## src/rtl/icache_pkg.sv

```systemverilog
// Shared constants and enums for the L1I port scheduler slice.
// Latency: n/a (declarations only).
// Backpressure: n/a.
package icache_pkg;

  localparam int OFFSET_SIZE    = 5;
  localparam int INDEX_SIZE     = 8;
  localparam int TAG_SIZE       = 64 - (OFFSET_SIZE + INDEX_SIZE);
  localparam int LINE_BITS      = (2 ** OFFSET_SIZE) * 8;
  localparam int FILL_BURST_DEF = 4;

  // What the memory port is being driven with in the current cycle.
  typedef enum logic [1:0] {
    S_IDLE,
    S_READ,
    S_WRITE
  } state_t;

  // Arbitration outcome for the cycle; takes effect at the memory next cycle.
  typedef enum logic [1:0] {
    DEC_NONE,
    DEC_READ,
    DEC_WRITE
  } dec_t;

endpackage

```

## src/rtl/icache_fill_buffer.sv

```systemverilog
// One-entry holding buffer for cacheline fills awaiting a write slot.
// Latency: loads at the accepting edge, visible the following cycle.
// Backpressure: ready is registered and equals "empty"; drains on the write-issue edge.
// Ports: clk/rst; fill_valid + fill_* payload in; drain (write issued) in;
//        ready, buf_valid and buffered payload out.
module icache_fill_buffer
  import icache_pkg::*;
#(
  parameter int OFFSET_W = OFFSET_SIZE,
  parameter int INDEX_W  = INDEX_SIZE,
  parameter int TAG_W    = TAG_SIZE,
  parameter int LINE_W   = LINE_BITS
) (
  input  logic                clk,
  input  logic                rst,
  input  logic                fill_valid,
  input  logic [LINE_W-1:0]   fill_line,
  input  logic [TAG_W-1:0]    fill_tag,
  input  logic [INDEX_W-1:0]  fill_index,
  input  logic [OFFSET_W-1:0] fill_offset,
  input  logic                drain,
  output logic                ready,
  output logic                buf_valid,
  output logic [LINE_W-1:0]   buf_line,
  output logic [TAG_W-1:0]    buf_tag,
  output logic [INDEX_W-1:0]  buf_index,
  output logic [OFFSET_W-1:0] buf_offset
);

  // Load and drain are mutually exclusive: load needs an empty buffer,
  // drain is only issued while it is full.
  always_ff @(posedge clk or posedge rst) begin
    if (rst) begin
      buf_valid  <= 1'b0;
      ready      <= 1'b1;
      buf_line   <= '0;
      buf_tag    <= '0;
      buf_index  <= '0;
      buf_offset <= '0;
    end else if (fill_valid && ready) begin
      buf_valid  <= 1'b1;
      ready      <= 1'b0;
      buf_line   <= fill_line;
      buf_tag    <= fill_tag;
      buf_index  <= fill_index;
      buf_offset <= fill_offset;
    end else if (drain) begin
      buf_valid  <= 1'b0;
      ready      <= 1'b1;
    end
  end

endmodule

```

## src/rtl/icache_port_scheduler.sv

```systemverilog
// Shares the single L1I memory port between fetch lookups and line fills.
// Latency: decision in cycle t drives the memory in t+1; fills issue >= 2 cycles after accept.
// Backpressure: fetchReady_o is a combinational grant; fillReady_o is registered buffer-empty.
// Ports: clock_i/reset_i; fetch request (valid/tag/index/offset, ready);
//        fill request (valid/cacheline/tag/index/offset, ready); registered mem* port.
// Optional: ICACHE_SCHED_STATS_EN adds statFetchGrants_o/statFillGrants_o/statBubbles_o.
module icache_port_scheduler
  import icache_pkg::*;
#(
  parameter int offsetSize          = OFFSET_SIZE,
  parameter int indexSize           = INDEX_SIZE,
  parameter int tagSize             = 64 - (offsetSize + indexSize),
  parameter int cachelineSizeInBits = (2 ** offsetSize) * 8,
  parameter int FILL_BURST_MAX      = FILL_BURST_DEF
) (
  input  logic                           clock_i,
  input  logic                           reset_i,
  input  logic                           fetchValid_i,
  input  logic [tagSize-1:0]             fetchTag_i,
  input  logic [indexSize-1:0]           fetchIndex_i,
  input  logic [offsetSize-1:0]          fetchOffset_i,
  output logic                           fetchReady_o,
  input  logic                           fillValid_i,
  input  logic [cachelineSizeInBits-1:0] fillCacheline_i,
  input  logic [tagSize-1:0]             fillTag_i,
  input  logic [indexSize-1:0]           fillIndex_i,
  input  logic [offsetSize-1:0]          fillOffset_i,
  output logic                           fillReady_o,
  output logic                           memFetchEnable_o,
  output logic [tagSize-1:0]             memTag_o,
  output logic [indexSize-1:0]           memIndex_o,
  output logic [offsetSize-1:0]          memOffset_o,
  output logic                           memUpdateEnable_o,
  output logic [cachelineSizeInBits-1:0] memNewCacheline_o,
  output logic [tagSize-1:0]             memNewTag_o,
  output logic [indexSize-1:0]           memNewIndex_o,
`ifdef ICACHE_SCHED_STATS_EN
  output logic [offsetSize-1:0]          memNewOffset_o,
  output logic [31:0]                    statFetchGrants_o,
  output logic [31:0]                    statFillGrants_o,
  output logic [31:0]                    statBubbles_o
`else
  output logic [offsetSize-1:0]          memNewOffset_o
`endif
);

  localparam int RUN_W = $clog2(FILL_BURST_MAX + 1);
  localparam logic [RUN_W-1:0] RUN_MAX = RUN_W'(FILL_BURST_MAX);

  state_t state, state_next;
  dec_t   dec;
  logic [RUN_W-1:0] fill_run, run_next;
  logic hazard, eligible, write_wanted;

  logic                           buf_valid;
  logic [cachelineSizeInBits-1:0] buf_line;
  logic [tagSize-1:0]             buf_tag;
  logic [indexSize-1:0]           buf_index;
  logic [offsetSize-1:0]          buf_offset;

  icache_fill_buffer #(
    .OFFSET_W (offsetSize),
    .INDEX_W  (indexSize),
    .TAG_W    (tagSize),
    .LINE_W   (cachelineSizeInBits)
  ) u_fill_buffer (
    .clk         (clock_i),
    .rst         (reset_i),
    .fill_valid  (fillValid_i),
    .fill_line   (fillCacheline_i),
    .fill_tag    (fillTag_i),
    .fill_index  (fillIndex_i),
    .fill_offset (fillOffset_i),
    .drain       (dec == DEC_WRITE),
    .ready       (fillReady_o),
    .buf_valid   (buf_valid),
    .buf_line    (buf_line),
    .buf_tag     (buf_tag),
    .buf_index   (buf_index),
    .buf_offset  (buf_offset)
  );

  always_ff @(posedge clock_i or posedge reset_i) begin
    if (reset_i) begin
      state    <= S_IDLE;
      fill_run <= '0;
    end else begin
      state    <= state_next;
      fill_run <= run_next;
    end
  end

  // A pending write wins unless the burst budget is spent while a fetch waits.
  // When the write wants the port but a read is on the bus this cycle, the port
  // idles for one turnaround cycle instead of slipping in another read; this
  // keeps a continuous fetch stream from starving the fill.
  always_comb begin
    hazard       = buf_valid && (fetchIndex_i == buf_index);
    eligible     = fetchValid_i && !hazard;
    write_wanted = buf_valid && ((fill_run < RUN_MAX) || !eligible);
    dec          = DEC_NONE;
    state_next   = S_IDLE;
    run_next     = '0;
    if (write_wanted) begin
      if (state != S_READ) dec = DEC_WRITE;
    end else if (eligible) begin
      dec = DEC_READ;
    end
    case (dec)
      DEC_WRITE: begin
        state_next = S_WRITE;
        run_next   = (eligible && fill_run != RUN_MAX) ? fill_run + RUN_W'(1) : fill_run;
      end
      DEC_READ:  state_next = S_READ;
      default:   state_next = S_IDLE;
    endcase
  end

  // Grant is suppressed while reset is held so nothing is accepted then.
  assign fetchReady_o = (dec == DEC_READ) && !reset_i;

  // Unused bus of each cycle is forced to zero.
  always_ff @(posedge clock_i or posedge reset_i) begin
    if (reset_i) begin
      memFetchEnable_o  <= 1'b0;
      memTag_o          <= '0;
      memIndex_o        <= '0;
      memOffset_o       <= '0;
      memUpdateEnable_o <= 1'b0;
      memNewCacheline_o <= '0;
      memNewTag_o       <= '0;
      memNewIndex_o     <= '0;
      memNewOffset_o    <= '0;
    end else begin
      memFetchEnable_o  <= (dec == DEC_READ);
      memTag_o          <= (dec == DEC_READ)  ? fetchTag_i    : '0;
      memIndex_o        <= (dec == DEC_READ)  ? fetchIndex_i  : '0;
      memOffset_o       <= (dec == DEC_READ)  ? fetchOffset_i : '0;
      memUpdateEnable_o <= (dec == DEC_WRITE);
      memNewCacheline_o <= (dec == DEC_WRITE) ? buf_line      : '0;
      memNewTag_o       <= (dec == DEC_WRITE) ? buf_tag       : '0;
      memNewIndex_o     <= (dec == DEC_WRITE) ? buf_index     : '0;
      memNewOffset_o    <= (dec == DEC_WRITE) ? buf_offset    : '0;
    end
  end

`ifdef ICACHE_SCHED_STATS_EN
  logic bubble;
  assign bubble = write_wanted && (state == S_READ);

  always_ff @(posedge clock_i or posedge reset_i) begin
    if (reset_i) begin
      statFetchGrants_o <= '0;
      statFillGrants_o  <= '0;
      statBubbles_o     <= '0;
    end else begin
      if (dec == DEC_READ)  statFetchGrants_o <= statFetchGrants_o + 32'd1;
      if (dec == DEC_WRITE) statFillGrants_o  <= statFillGrants_o + 32'd1;
      if (bubble)           statBubbles_o     <= statBubbles_o + 32'd1;
    end
  end
`endif

endmodule
```

## config.mk

```make
export PLATFORM = asap7
export DESIGN_NAME = icache_port_scheduler
export DESIGN_NICKNAME = d
export VERILOG_FILES = /design/src/rtl/icache_pkg.sv /design/src/rtl/icache_fill_buffer.sv /design/src/rtl/icache_port_scheduler.sv
export SDC_FILE = /design/constraint.sdc
export NUM_CORES = 1
export LEC_CHECK = 0
export BUFFER_PORTS_ARGS = -buffer_cell BUFx4_ASAP7_75t_R
export CORE_MARGIN = 2
export CORE_UTILIZATION = 45
export CORNER = WC
export DETAILED_ROUTE_END_ITERATION = 7
export PLACE_DENSITY = 0.73
export SLEW_MARGIN = 5
export SYNTH_ARGS = -nofsm -noshare
export SYNTH_HDL_FRONTEND = slang
export SYNTH_SLANG_ARGS = --single-unit
```

## constraint.sdc

```tcl
# times in ps, capacitances in fF
create_clock -name clock_i -period 4030 [get_ports clock_i]
set_input_delay 201.5 -clock clock_i [delete_from_list [all_inputs] [get_ports clock_i]]
set_output_delay 201.5 -clock clock_i [all_outputs]
set_load 1 [all_outputs]
```

==> results of run 1 <==
-- synth_stat cells --
cell type	count
AO21x1	3
AO21x2	2
AND5x1	2
OR3x1	1
BUFx6f	1
INVx2	1
NOR2x2	2
OA21x2	322
AND2x2	67
OR2x2	1
NOR2x1	319
AND3x1	4
NAND2x1	323
BUFx4f	3
XOR2x2	7
DFFASRHQNx1	711
BUFx3	4
OA31x2	1
BUFx12f	32
TIEHIx1	1
INVx1	394
BUFx2	74
OAI21x1	1
AOI21x1	1
NAND2x2	1
AND4x1	1
-- cells by family (layout without fill, tap and decap cells) --
| family | Yosys count | after routing | share of synthesized area [%] |
|---|---|---|---|
| flip-flops | 711 | 711 | 67.43 |
| buffers and inverters | 509 | 1269 | 7.988 |
| AO/OA/AOI/OAI | 330 | 330 | 8.451 |
| AND/OR/NAND/NOR | 721 | 721 | 15.84 |
| XOR/XNOR | 7 | 7 | 0.2809 |
| other | 1 | 711 | 0.01094 |
-- worst reg2reg max path, stage delays in order (launching register included) --
cell and delay [ps]:
DFFASRHQNx1 121, XOR2x2 59, AND5x1 35, AO21x2 48
NAND2x2 102, BUFx5 161, BUFx5 136, BUFx5 189
BUFx6f 160, NOR2x1 69
-- stage by stage --
stage               power (uW)  cell area, um^2
CTS                      622.2            523.0
finish                   618.4            523.0
global placement         502.7            506.5
floorplan                438.0            430.8
detailed placement       505.3            506.5
global route             641.1            523.0
-- layer usage --
layer	vias to the layer above	wire length (um)
M7	-	0
M6	0	4
M5	4	1125
M4	605	1676
M3	1839	4132
M2	13320	2904
M1	8869	-
-- path summary, 6_finish.rpt --
check	from	to	slack (ps)	depth (start not counted)
setup / recovery	u_fill_buffer.buf_index[4]	memNewCacheline_o[196]	2933	9
hold reg to reg	u_fill_buffer.buf_line[251]	memNewCacheline_o[251]	76	1
setup reg to reg	u_fill_buffer.buf_index[4]	memNewCacheline_o[196]	2933	9
min in group asynchronous	reset_i	u_fill_buffer.buf_line[128]	88	2
hold / removal	u_fill_buffer.buf_line[251]	memNewCacheline_o[251]	76	1
max in group asynchronous	reset_i	u_fill_buffer.ready	3561	4
-- power by group through the flow --
stage | clock (uW) | combinational [uW] | sequential [uW]
floorplan | 0 | 153 | 285
global placement | 0 | 217 | 286
detailed placement | 0 | 219 | 287
CTS | 119 | 219 | 284
global route | 124 | 230 | 287
finish | 118 | 217 | 284
-- area by class of cell --
cell class | instances | area [um^2] | area share [%]
Clock buffer | 61 | 15.15 | 2.896
Clock inverter | 11 | 1.414 | 0.2704
Inverter | 395 | 17.36 | 3.320
Multi-Input combinational cell | 1058 | 98.28 | 18.79
Sequential cell | 711 | 269.5 | 51.53
Tap cell | 273 | 7.961 | 1.522
Tie cell | 711 | 31.10 | 5.946
Timing Repair Buffer | 802 | 82.23 | 15.72
-- state kept, by name (all words and copies together) (netlist names) --
signal,flops
memNewCacheline_o,256
u_fill_buffer.buf_line,256
memNewTag_o,51
memTag_o,51
u_fill_buffer.buf_tag,51
memIndex_o,8
memNewIndex_o,8
u_fill_buffer.buf_index,8
memNewOffset_o,5
memOffset_o,5
u_fill_buffer.buf_offset,5
fill_run,3
memUpdateEnable_o,1
state,1
u_fill_buffer.buf_valid,1
u_fill_buffer.ready,1
==> impl_metrics.yaml, run 1 <==
power:
  leakage_uw: 5.332
  power.internal_uw: 423.4
  pwr-share-seq_pct: 45.9
  p_sw_uw: 189.7
  swShare_pct: 30.67
  power.share.clock_pct: 19.0
  vdd_drop_max_v: 0.0004249
  cellPowerDensity_mw_per_mm2: 1182
  combPwrFrac_pct: 35.1
setup_path:
  cp-start-kind: "flop"
  cp-end-kind: "flop"
  cp_num_buf_inv: 4
  critPathArrivalTime_ps: 1213
  cp_cell_sequence: "XOR2x2 -> AND5x1 -> AO21x2 -> NAND2x2 -> BUFx5 -> BUFx5 -> BUFx5 -> BUFx6f -> NOR2x1"
  crit_top_cell: "BUFx5"
  critPathTopFamily: "buffers and inverters"
  worstPathMaxFanout: 58
  crit_type: "reg -> reg"
  cpPeakStageDelay_ps: 147
  crit_slowest_cell: "BUFx5"
  required_ps: 4146
clocking:
  cts_buffers: 41
  clockRootBuffer: "BUFx8"
  cts-hold-fix-buffers: 0
  h-tree-depth: 2
  cts_setup_buffers: 0
  clk_latency_ps: 137
  cts_tree: "built"
  cts_resized: 0
  cts_sinks: 711
  max-clock-path-buffers: 3
  path_clk_slew_ps: 25
sta:
  setup_ws_ps: 2933
  relSlewSlack_pct: 3.585
  setup_viol: 0
  slew_violations: 0
  tns_ps: 0
  min_period_ps: 1097
  max_freq_ghz: 0.9120
  finalCritPeriodShare_pct: 27.21
  hold_viol: 0
  fin_skew_ps: 14.05
  grt_setup_unrepaired: "no"
  tightest_slew_ps: 308.5
  holdWs_ps: 76.39
global_routing:
  grtUsagem4_pct: 7.140
  top_usage_layer: "M2"
  m3_usage_pct: 17.78
  grt_usage_pct: 10.14
  grt_overflow: 0
  grt_pass1_vias: 22270
  use_m2_pct: 19.57
  grt_first_pass_wirelength_um: 14260
  grt_max_degree: 103
finish:
  post-route-util_pct: 59.84
  layout_commonest_cell: "BUFx4"
  fin_nets: 4108
  fin_cells: 4022
  n_fill_cell: 4234
  drive_above_1_share_pct: 34.14
  area_growth_pct: 30.85
  diodes: 0
  final_cell_mix: "BUFx4 (775), DFFASRHQNx1 (711), TIEHIx1 (711)"
min_path:
  hold_class: "reg -> reg"
placed_design:
  io_buffers: 775
  dp.cells: 3950
  dpl.hpwl_um: 7705
  gp_congestion: 0.5946
  place_worst_setup_slack_ps: 2875
detailed_routing:
  routedWlPerCell_um: 2.447
  postRouteAntennaNets: 0
  first_pass_iters: 5
  drcViolationCount: 0
  via_count: 24630
  dr.first_iter.drc_count: 678
  wl_um: 9842
  viasPerCell: 6.125
logic_synthesis:
  synth_top_area_share_pct: 67.43
  syn_inst: 2279
  synth_seq_area_share_pct: 67.43
  yosys-top-cells-area: "DFFASRHQNx1 (67%), OA21x2 (8.2%), NAND2x1 (7.1%)"
  yosysWarnings: 1
  synth_top_area_cell: "DFFASRHQNx1"
  synth_cell_types: 26
  synthesis.area_um2: 399.7
  synth_seq_cells: 711
  syn_avg_cell_area_um2: 0.1754
floorplan:
  dieArea_mm2: 0.001143
  die_w_um: 33.80
  rows: 109
  coreArea_um2: 874.1
  die_y_um: 33.80
  ios: 776
  start_util_pct: 45.73
flow_run:
  cap_viol_max_count: 0
run_status:
  outcome: "complete, no violations"
(Power assumes the default switching activity.)
==> inputs of run 2 (changes only) <==
--- a/config.mk
+++ b/config.mk
@@ -10,7 +10,7 @@
 export CORE_UTILIZATION = 45
 export CORNER = WC
 export DETAILED_ROUTE_END_ITERATION = 7
-export PLACE_DENSITY = 0.73
+export PLACE_DENSITY = 0.7
 export SLEW_MARGIN = 5
 export SYNTH_ARGS = -nofsm -noshare
 export SYNTH_HDL_FRONTEND = slang
==> constraint.sdc (replaced) <==
# times in ps, capacitances in fF
create_clock -name clock_i -period 1110 [get_ports clock_i]
set_input_delay 55.5 -clock clock_i [delete_from_list [all_inputs] [get_ports clock_i]]
set_output_delay 55.5 -clock clock_i [all_outputs]
set_load 1 [all_outputs]
==> impl_metrics.yaml, run 2 (synthesized netlist as in run 1, its figures left out) <==
run_status:
  outcome: "complete, no violations"
finish:
  n_fill_cell: 4084
  final_cell_mix: "BUFx2 (785), BUFx4 (775), DFFASRHQNx1 (711), TIEHIx1 (711), INVx1 (393)"
  post-route-util_pct: 66.44
  area_growth_pct: 45.28
  layout_commonest_cell: "BUFx2"
  drive_above_1_share_pct: 45.48
  top_regs: "memNewCacheline_o x256, u_fill_buffer.buf_line x256"
  diodes: 0
  fin_nets: 4887
detailed_routing:
  via_count: 28340
  postRouteAntennaNets: 0
  first_pass_iters: 4
  viasPerCell: 5.901
  dr.first_iter.drc_count: 595
  wl_um: 10470
  drcViolationCount: 0
  routedWlPerCell_um: 2.179
power:
  power.share.clock_pct: 19.1
  power.internal_uw: 1572
  pwr-share-seq_pct: 44.8
  cellPowerDensity_mw_per_mm2: 3937
  combPwrFrac_pct: 36.2
  leakage_uw: 6.091
  power_uw: 2286
  swShare_pct: 30.99
  vdd_drop_max_v: 0.001618
  p_sw_uw: 708.6
global_routing:
  grt_usage_pct: 10.83
  top_usage_layer: "M3"
  grt_pass1_vias: 26740
  grtUsagem4_pct: 5.922
  use_m2_pct: 21.48
  grt_max_degree: 145
  m3_usage_pct: 21.63
  grt_first_pass_wirelength_um: 15670
  grt_overflow: 0
floorplan:
  die_w_um: 33.80
  coreArea_um2: 874.1
  start_util_pct: 45.73
  die_y_um: 33.80
  ios: 776
  dieArea_mm2: 0.001143
  rows: 109
sta:
  tightest_slew_ps: 287.2
  slew_violations: 0
  grt_setup_unrepaired: "no"
  holdWs_ps: 12.80
  hold_viol: 0
  relSlewSlack_pct: 10.26
  tns_ps: 0
  max_freq_ghz: 1.466
  fin_skew_ps: 14.43
  setup_viol: 0
  min_period_ps: 681.9
  finalCritPeriodShare_pct: 61.44
placed_design:
  io_buffers: 775
  dpl.hpwl_um: 7705
  gp_congestion: 0.6025
clocking:
  cts_resized: 0
  max-clock-path-buffers: 3
  path_clk_slew_ps: 24
  cts_sinks: 711
  cts_tree: "built"
  clk_latency_ps: 135
  cts_buffers: 40
  h-tree-depth: 2
  clockRootBuffer: "BUFx8"
setup_path:
  critPathTopFamily: "buffers and inverters"
  crit_slowest_cell: "DFFASRHQNx1"
  cp_cell_sequence: "XOR2x2 -> AND5x1 -> AO21x2 -> NAND2x2 -> BUFx6f -> BUFx2 -> NOR2x1"
  critPathLaunch: "u_fill_buffer.buf_index[4]"
  r2r_start: "u_fill_buffer.buf_index[4]"
  cp_num_buf_inv: 2
  worst-path-stages: 7
  critPathArrivalTime_ps: 798
  cp-end-kind: "flop"
  cpPeakStageDelay_ps: 118
  r2r_cells: 7
  required_ps: 1226
  crit_type: "reg -> reg"
  regToRegSetupSlack_ps: 428
  rr_endpoint: "memNewCacheline_o[56]"
  cp-start-kind: "flop"
  worstPathMaxFanout: 53
min_path:
  min_from: "fetchTag_i[26]"
  hold_class: "in -> reg"
  hold_depth: 4
  min_to: "memTag_o[26]"
flow_run:
  cap_viol_max_count: 0
run 2: cell types whose count changed in the layout (fill, tap and decap cells not counted), sizes merged:
cell / before / now
BUF: 863 / 1639
INV: 404 / 408
run 2: worst max path at each step:
stage                                  end
floorplan              u_fill_buffer.ready
global placement    memNewCacheline_o[157]
detailed placement  memNewCacheline_o[134]
CTS                           fetchReady_o
global route         memNewCacheline_o[56]
finish               memNewCacheline_o[56]
run 2: area by class of cell:
cell class / instances / area [um^2] / share of cell area (%)
multi-input cells: 1058 / 98.28 / 16.92
repair buffers: 1582 / 139.3 / 23.99
tie cells: 711 / 31.10 / 5.355
clock buffers: 57 / 15.28 / 2.631
inverters: 395 / 17.66 / 3.040
flip-flops and latches: 711 / 269.5 / 46.41
clock inverters: 15 / 1.618 / 0.2787
well taps: 273 / 7.961 / 1.371
run 2: power by group through the flow:
stage	clock network [uW]	registers (uW)	logic, uW
after floorplan	0	1020	550
after global placement	0	1030	783
after detailed placement	0	1030	787
after CTS	441	1020	829
after global routing	458	1040	872
final	436	1020	827
run 2: metal layers:
metal | routed length, um | share of wire (%)
M7 | 0 | 0
M6 | 1 | 0.0096
M5 | 796 | 7.6
M4 | 1556 | 15
M3 | 4930 | 47
M2 | 3180 | 30
run 2: worst register-to-register path, stage delays in order, from the launching register on:
cell,delay [ps]
DFFASRHQNx1,118
XOR2x2,58
AND5x1,37
AO21x2,49
NAND2x2,107
BUFx6f,111
BUFx2,153
NOR2x1,29
run 2: through the flow:
stage	std cells	worst slack (ps)	instance area [um^2]
after global placement	3959	455.9	507.3
after floorplan	2989	183.2	430.8
final	4802	428.1	580.7
after detailed placement	3959	449.2	507.3
after global routing	4802	395.9	580.7
after CTS	4801	428.9	580.3
run 2: timing repair:
item	CTS	global route
hold endpoints to repair	523	0
endpoints found under the setup margin	0	0
setup buffers	0	0
hold buffers	770	0
==> inputs of run 3 (changes only) <==
--- a/config.mk
+++ b/config.mk
@@ -10,7 +10,7 @@
 export CORE_UTILIZATION = 45
 export CORNER = WC
 export DETAILED_ROUTE_END_ITERATION = 7
-export PLACE_DENSITY = 0.7
+export PLACE_DENSITY = 0.73
 export SLEW_MARGIN = 5
 export SYNTH_ARGS = -nofsm -noshare
 export SYNTH_HDL_FRONTEND = slang
==> constraint.sdc (replaced) <==
# times in ps, capacitances in fF
create_clock -name clock_i -period 570 [get_ports clock_i]
set_input_delay 28.5 -clock clock_i [delete_from_list [all_inputs] [get_ports clock_i]]
set_output_delay 28.5 -clock clock_i [all_outputs]
set_load 1 [all_outputs]
==> impl_metrics.yaml, run 3 (synthesized netlist as in run 1, its figures left out) <==
finish:
  layout_commonest_cell: "BUFx2"
  area_growth_pct: 53.10
  diodes: 0
  multi_input_area_um2: 98.69
  top_regs: "memNewCacheline_o x256, u_fill_buffer.buf_line x256"
  fin_nets: 5310
  seq_area_um2: 269.5
  final_cell_mix: "BUFx2 (1194), BUFx4 (774), DFFASRHQNx1 (711), TIEHIx1 (711), INVx1 (393)"
  drive_above_1_share_pct: 50.15
  n_fill_cell: 3525
global_routing:
  grt_pass1_vias: 27620
  grt_max_degree: 100
  grt_first_pass_wirelength_um: 16410
  grt_overflow: 0
  grt_usage_pct: 11.49
sta:
  hold_viol: 0
  grt_setup_unrepaired: "no"
  relSlewSlack_pct: 17.21
  finalCritPeriodShare_pct: 95.85
  fin_skew_ps: 13.80
  min_period_ps: 546.4
  slew_violations: 0
  tightest_slew_ps: 264.9
  tns_ps: 0
  holdWs_ps: 9.178
  max_freq_ghz: 1.830
  setup_viol: 0
detailed_routing:
  first_pass_iters: 4
  dr.first_iter.drc_count: 814
  viasPerCell: 5.923
  wl_um: 11620
  postRouteAntennaNets: 0
  routedWlPerCell_um: 2.225
  via_count: 30930
  drcViolationCount: 0
power:
  swShare_pct: 31.12
  combPwrFrac_pct: 40.7
  p_sw_uw: 1490
  power.share.clock_pct: 17.5
  cellPowerDensity_mw_per_mm2: 7823
  pwr-share-seq_pct: 41.8
  vdd_drop_max_v: 0.003322
  leakage_uw: 6.542
  power.internal_uw: 3291
clocking:
  cts_sinks: 711
  clockRootBuffer: "BUFx8"
  max-clock-path-buffers: 3
  path_clk_slew_ps: 26
  h-tree-depth: 2
  cts_tree: "built"
  cts_buffers: 40
  clk_latency_ps: 136
setup_path:
  worstPathMaxFanout: 3
  regToRegSetupSlack_ps: 28
  crit_type: "reg -> out"
  r2r_cells: 9
  cp-end-kind: "output port"
  r2r_start: "u_fill_buffer.buf_index[0]"
  required_ps: 542
  cp-start-kind: "flop"
  critPathLaunch: "u_fill_buffer.buf_index[1]"
  critPathArrivalTime_ps: 518
  rr_endpoint: "memIndex_o[6]"
placed_design:
  gp_congestion: 0.5906
  io_buffers: 775
  dpl.hpwl_um: 7939
floorplan:
  dieArea_mm2: 0.001143
  die_y_um: 33.80
  die_w_um: 33.80
  coreArea_um2: 874.1
  ios: 776
  rows: 109
  start_util_pct: 45.73
min_path:
  hold_depth: 5
  min_from: "fetchTag_i[35]"
  hold_class: "in -> reg"
  min_to: "memTag_o[35]"
flow_run:
  cap_viol_max_count: 0
run_status:
  outcome: "complete, no violations"
==> run 3: cell count changes in the layout (fill, tap and decap cells not counted), moves of 2 or more <==
cell,delta
AND5x2,+2
BUFx5,+3
BUFx10,-2
INVx3,-3
INVx6,-3
BUFx2,+409
AND5x1,-2
BUFx3,+7
BUFx6f,+11
==> run 3: cell type report <==
cell class	instances	share of cell area, %
Sequential cell	711	44.04
Clock buffer	62	2.530
Timing Repair Buffer	2005	27.91
Multi-Input combinational cell	1058	16.13
Clock inverter	7	0.1001
Inverter	395	2.909
Tap cell	273	1.301
Tie cell	711	5.082
==> run 3: what timing repair did <==
| item | CTS | global route |
|---|---|---|
| pin swaps | 1 | 5 |
| cloned | 0 | 0 |
| endpoints found under the setup margin | 1 | 1 |
| setup buffers | 7 | 3 |
| resized for setup | 0 | 4 |
| endpoints found under the hold margin | 500 | 119 |
| hold buffers | 814 | 346 |
==> run 3: routing by layer <==
| metal | track usage, % | part of all wire [%] | vias up | wire, um |
|---|---|---|---|---|
| M1 | - | - | 11270 | - |
| M2 | 22.16 | 28 | 16630 | 3294 |
| M3 | 22.93 | 49 | 2451 | 5746 |
| M4 | 6.428 | 15 | 577 | 1727 |
| M5 | 5.335 | 7.3 | 4 | 847 |
| M6 | 0 | 0.034 | 0 | 4 |
| M7 | 0 | 0 | - | 0 |
==> run 3: power groups by stage <==
stage          clock network (uW)  logic (uW)  registers (uW)
6_report                      836        1950            2000
5_1_grt                       873        2050            2020
4_1_cts                       835        1800            2000
3_5_place_dp                    0        1540            2020
3_3_place_gp                    0        1530            2010
2_1_floorplan                   0        1070            1990
==> run 3: worst max-delay path, cell delays in order, from the launching register on <==
cell and delay (ps):
DFFASRHQNx1 102, XOR2x2 63, AND5x2 62, AO21x2 36
AOI21x1 20, BUFx6f 38, AND2x4 30, BUFx4f 28
==> run 3: stage by stage <==
step	utilization (%)	cell area, um^2	power, uW	instances	setup WS, ps
CTS	67.06	586.1	4634	4873	3.177
finish	70.02	612.0	4788	5222	23.63
global placement	58.37	510.2	3540	3983	57.01
global route	70.02	612.0	4943	5222	3.750
detailed placement	58.37	510.2	3561	3983	52.87
floorplan	-	431.1	3056	2989	41.49
==> run 3: worst max-delay path by stage <==
stage	end	slack, ps
after floorplan	fetchReady_o	41
after global placement	memNewCacheline_o[229]	57
after detailed placement	memNewCacheline_o[223]	53
after CTS	fetchReady_o	3
after global routing	fetchReady_o	4
final	fetchReady_o	24
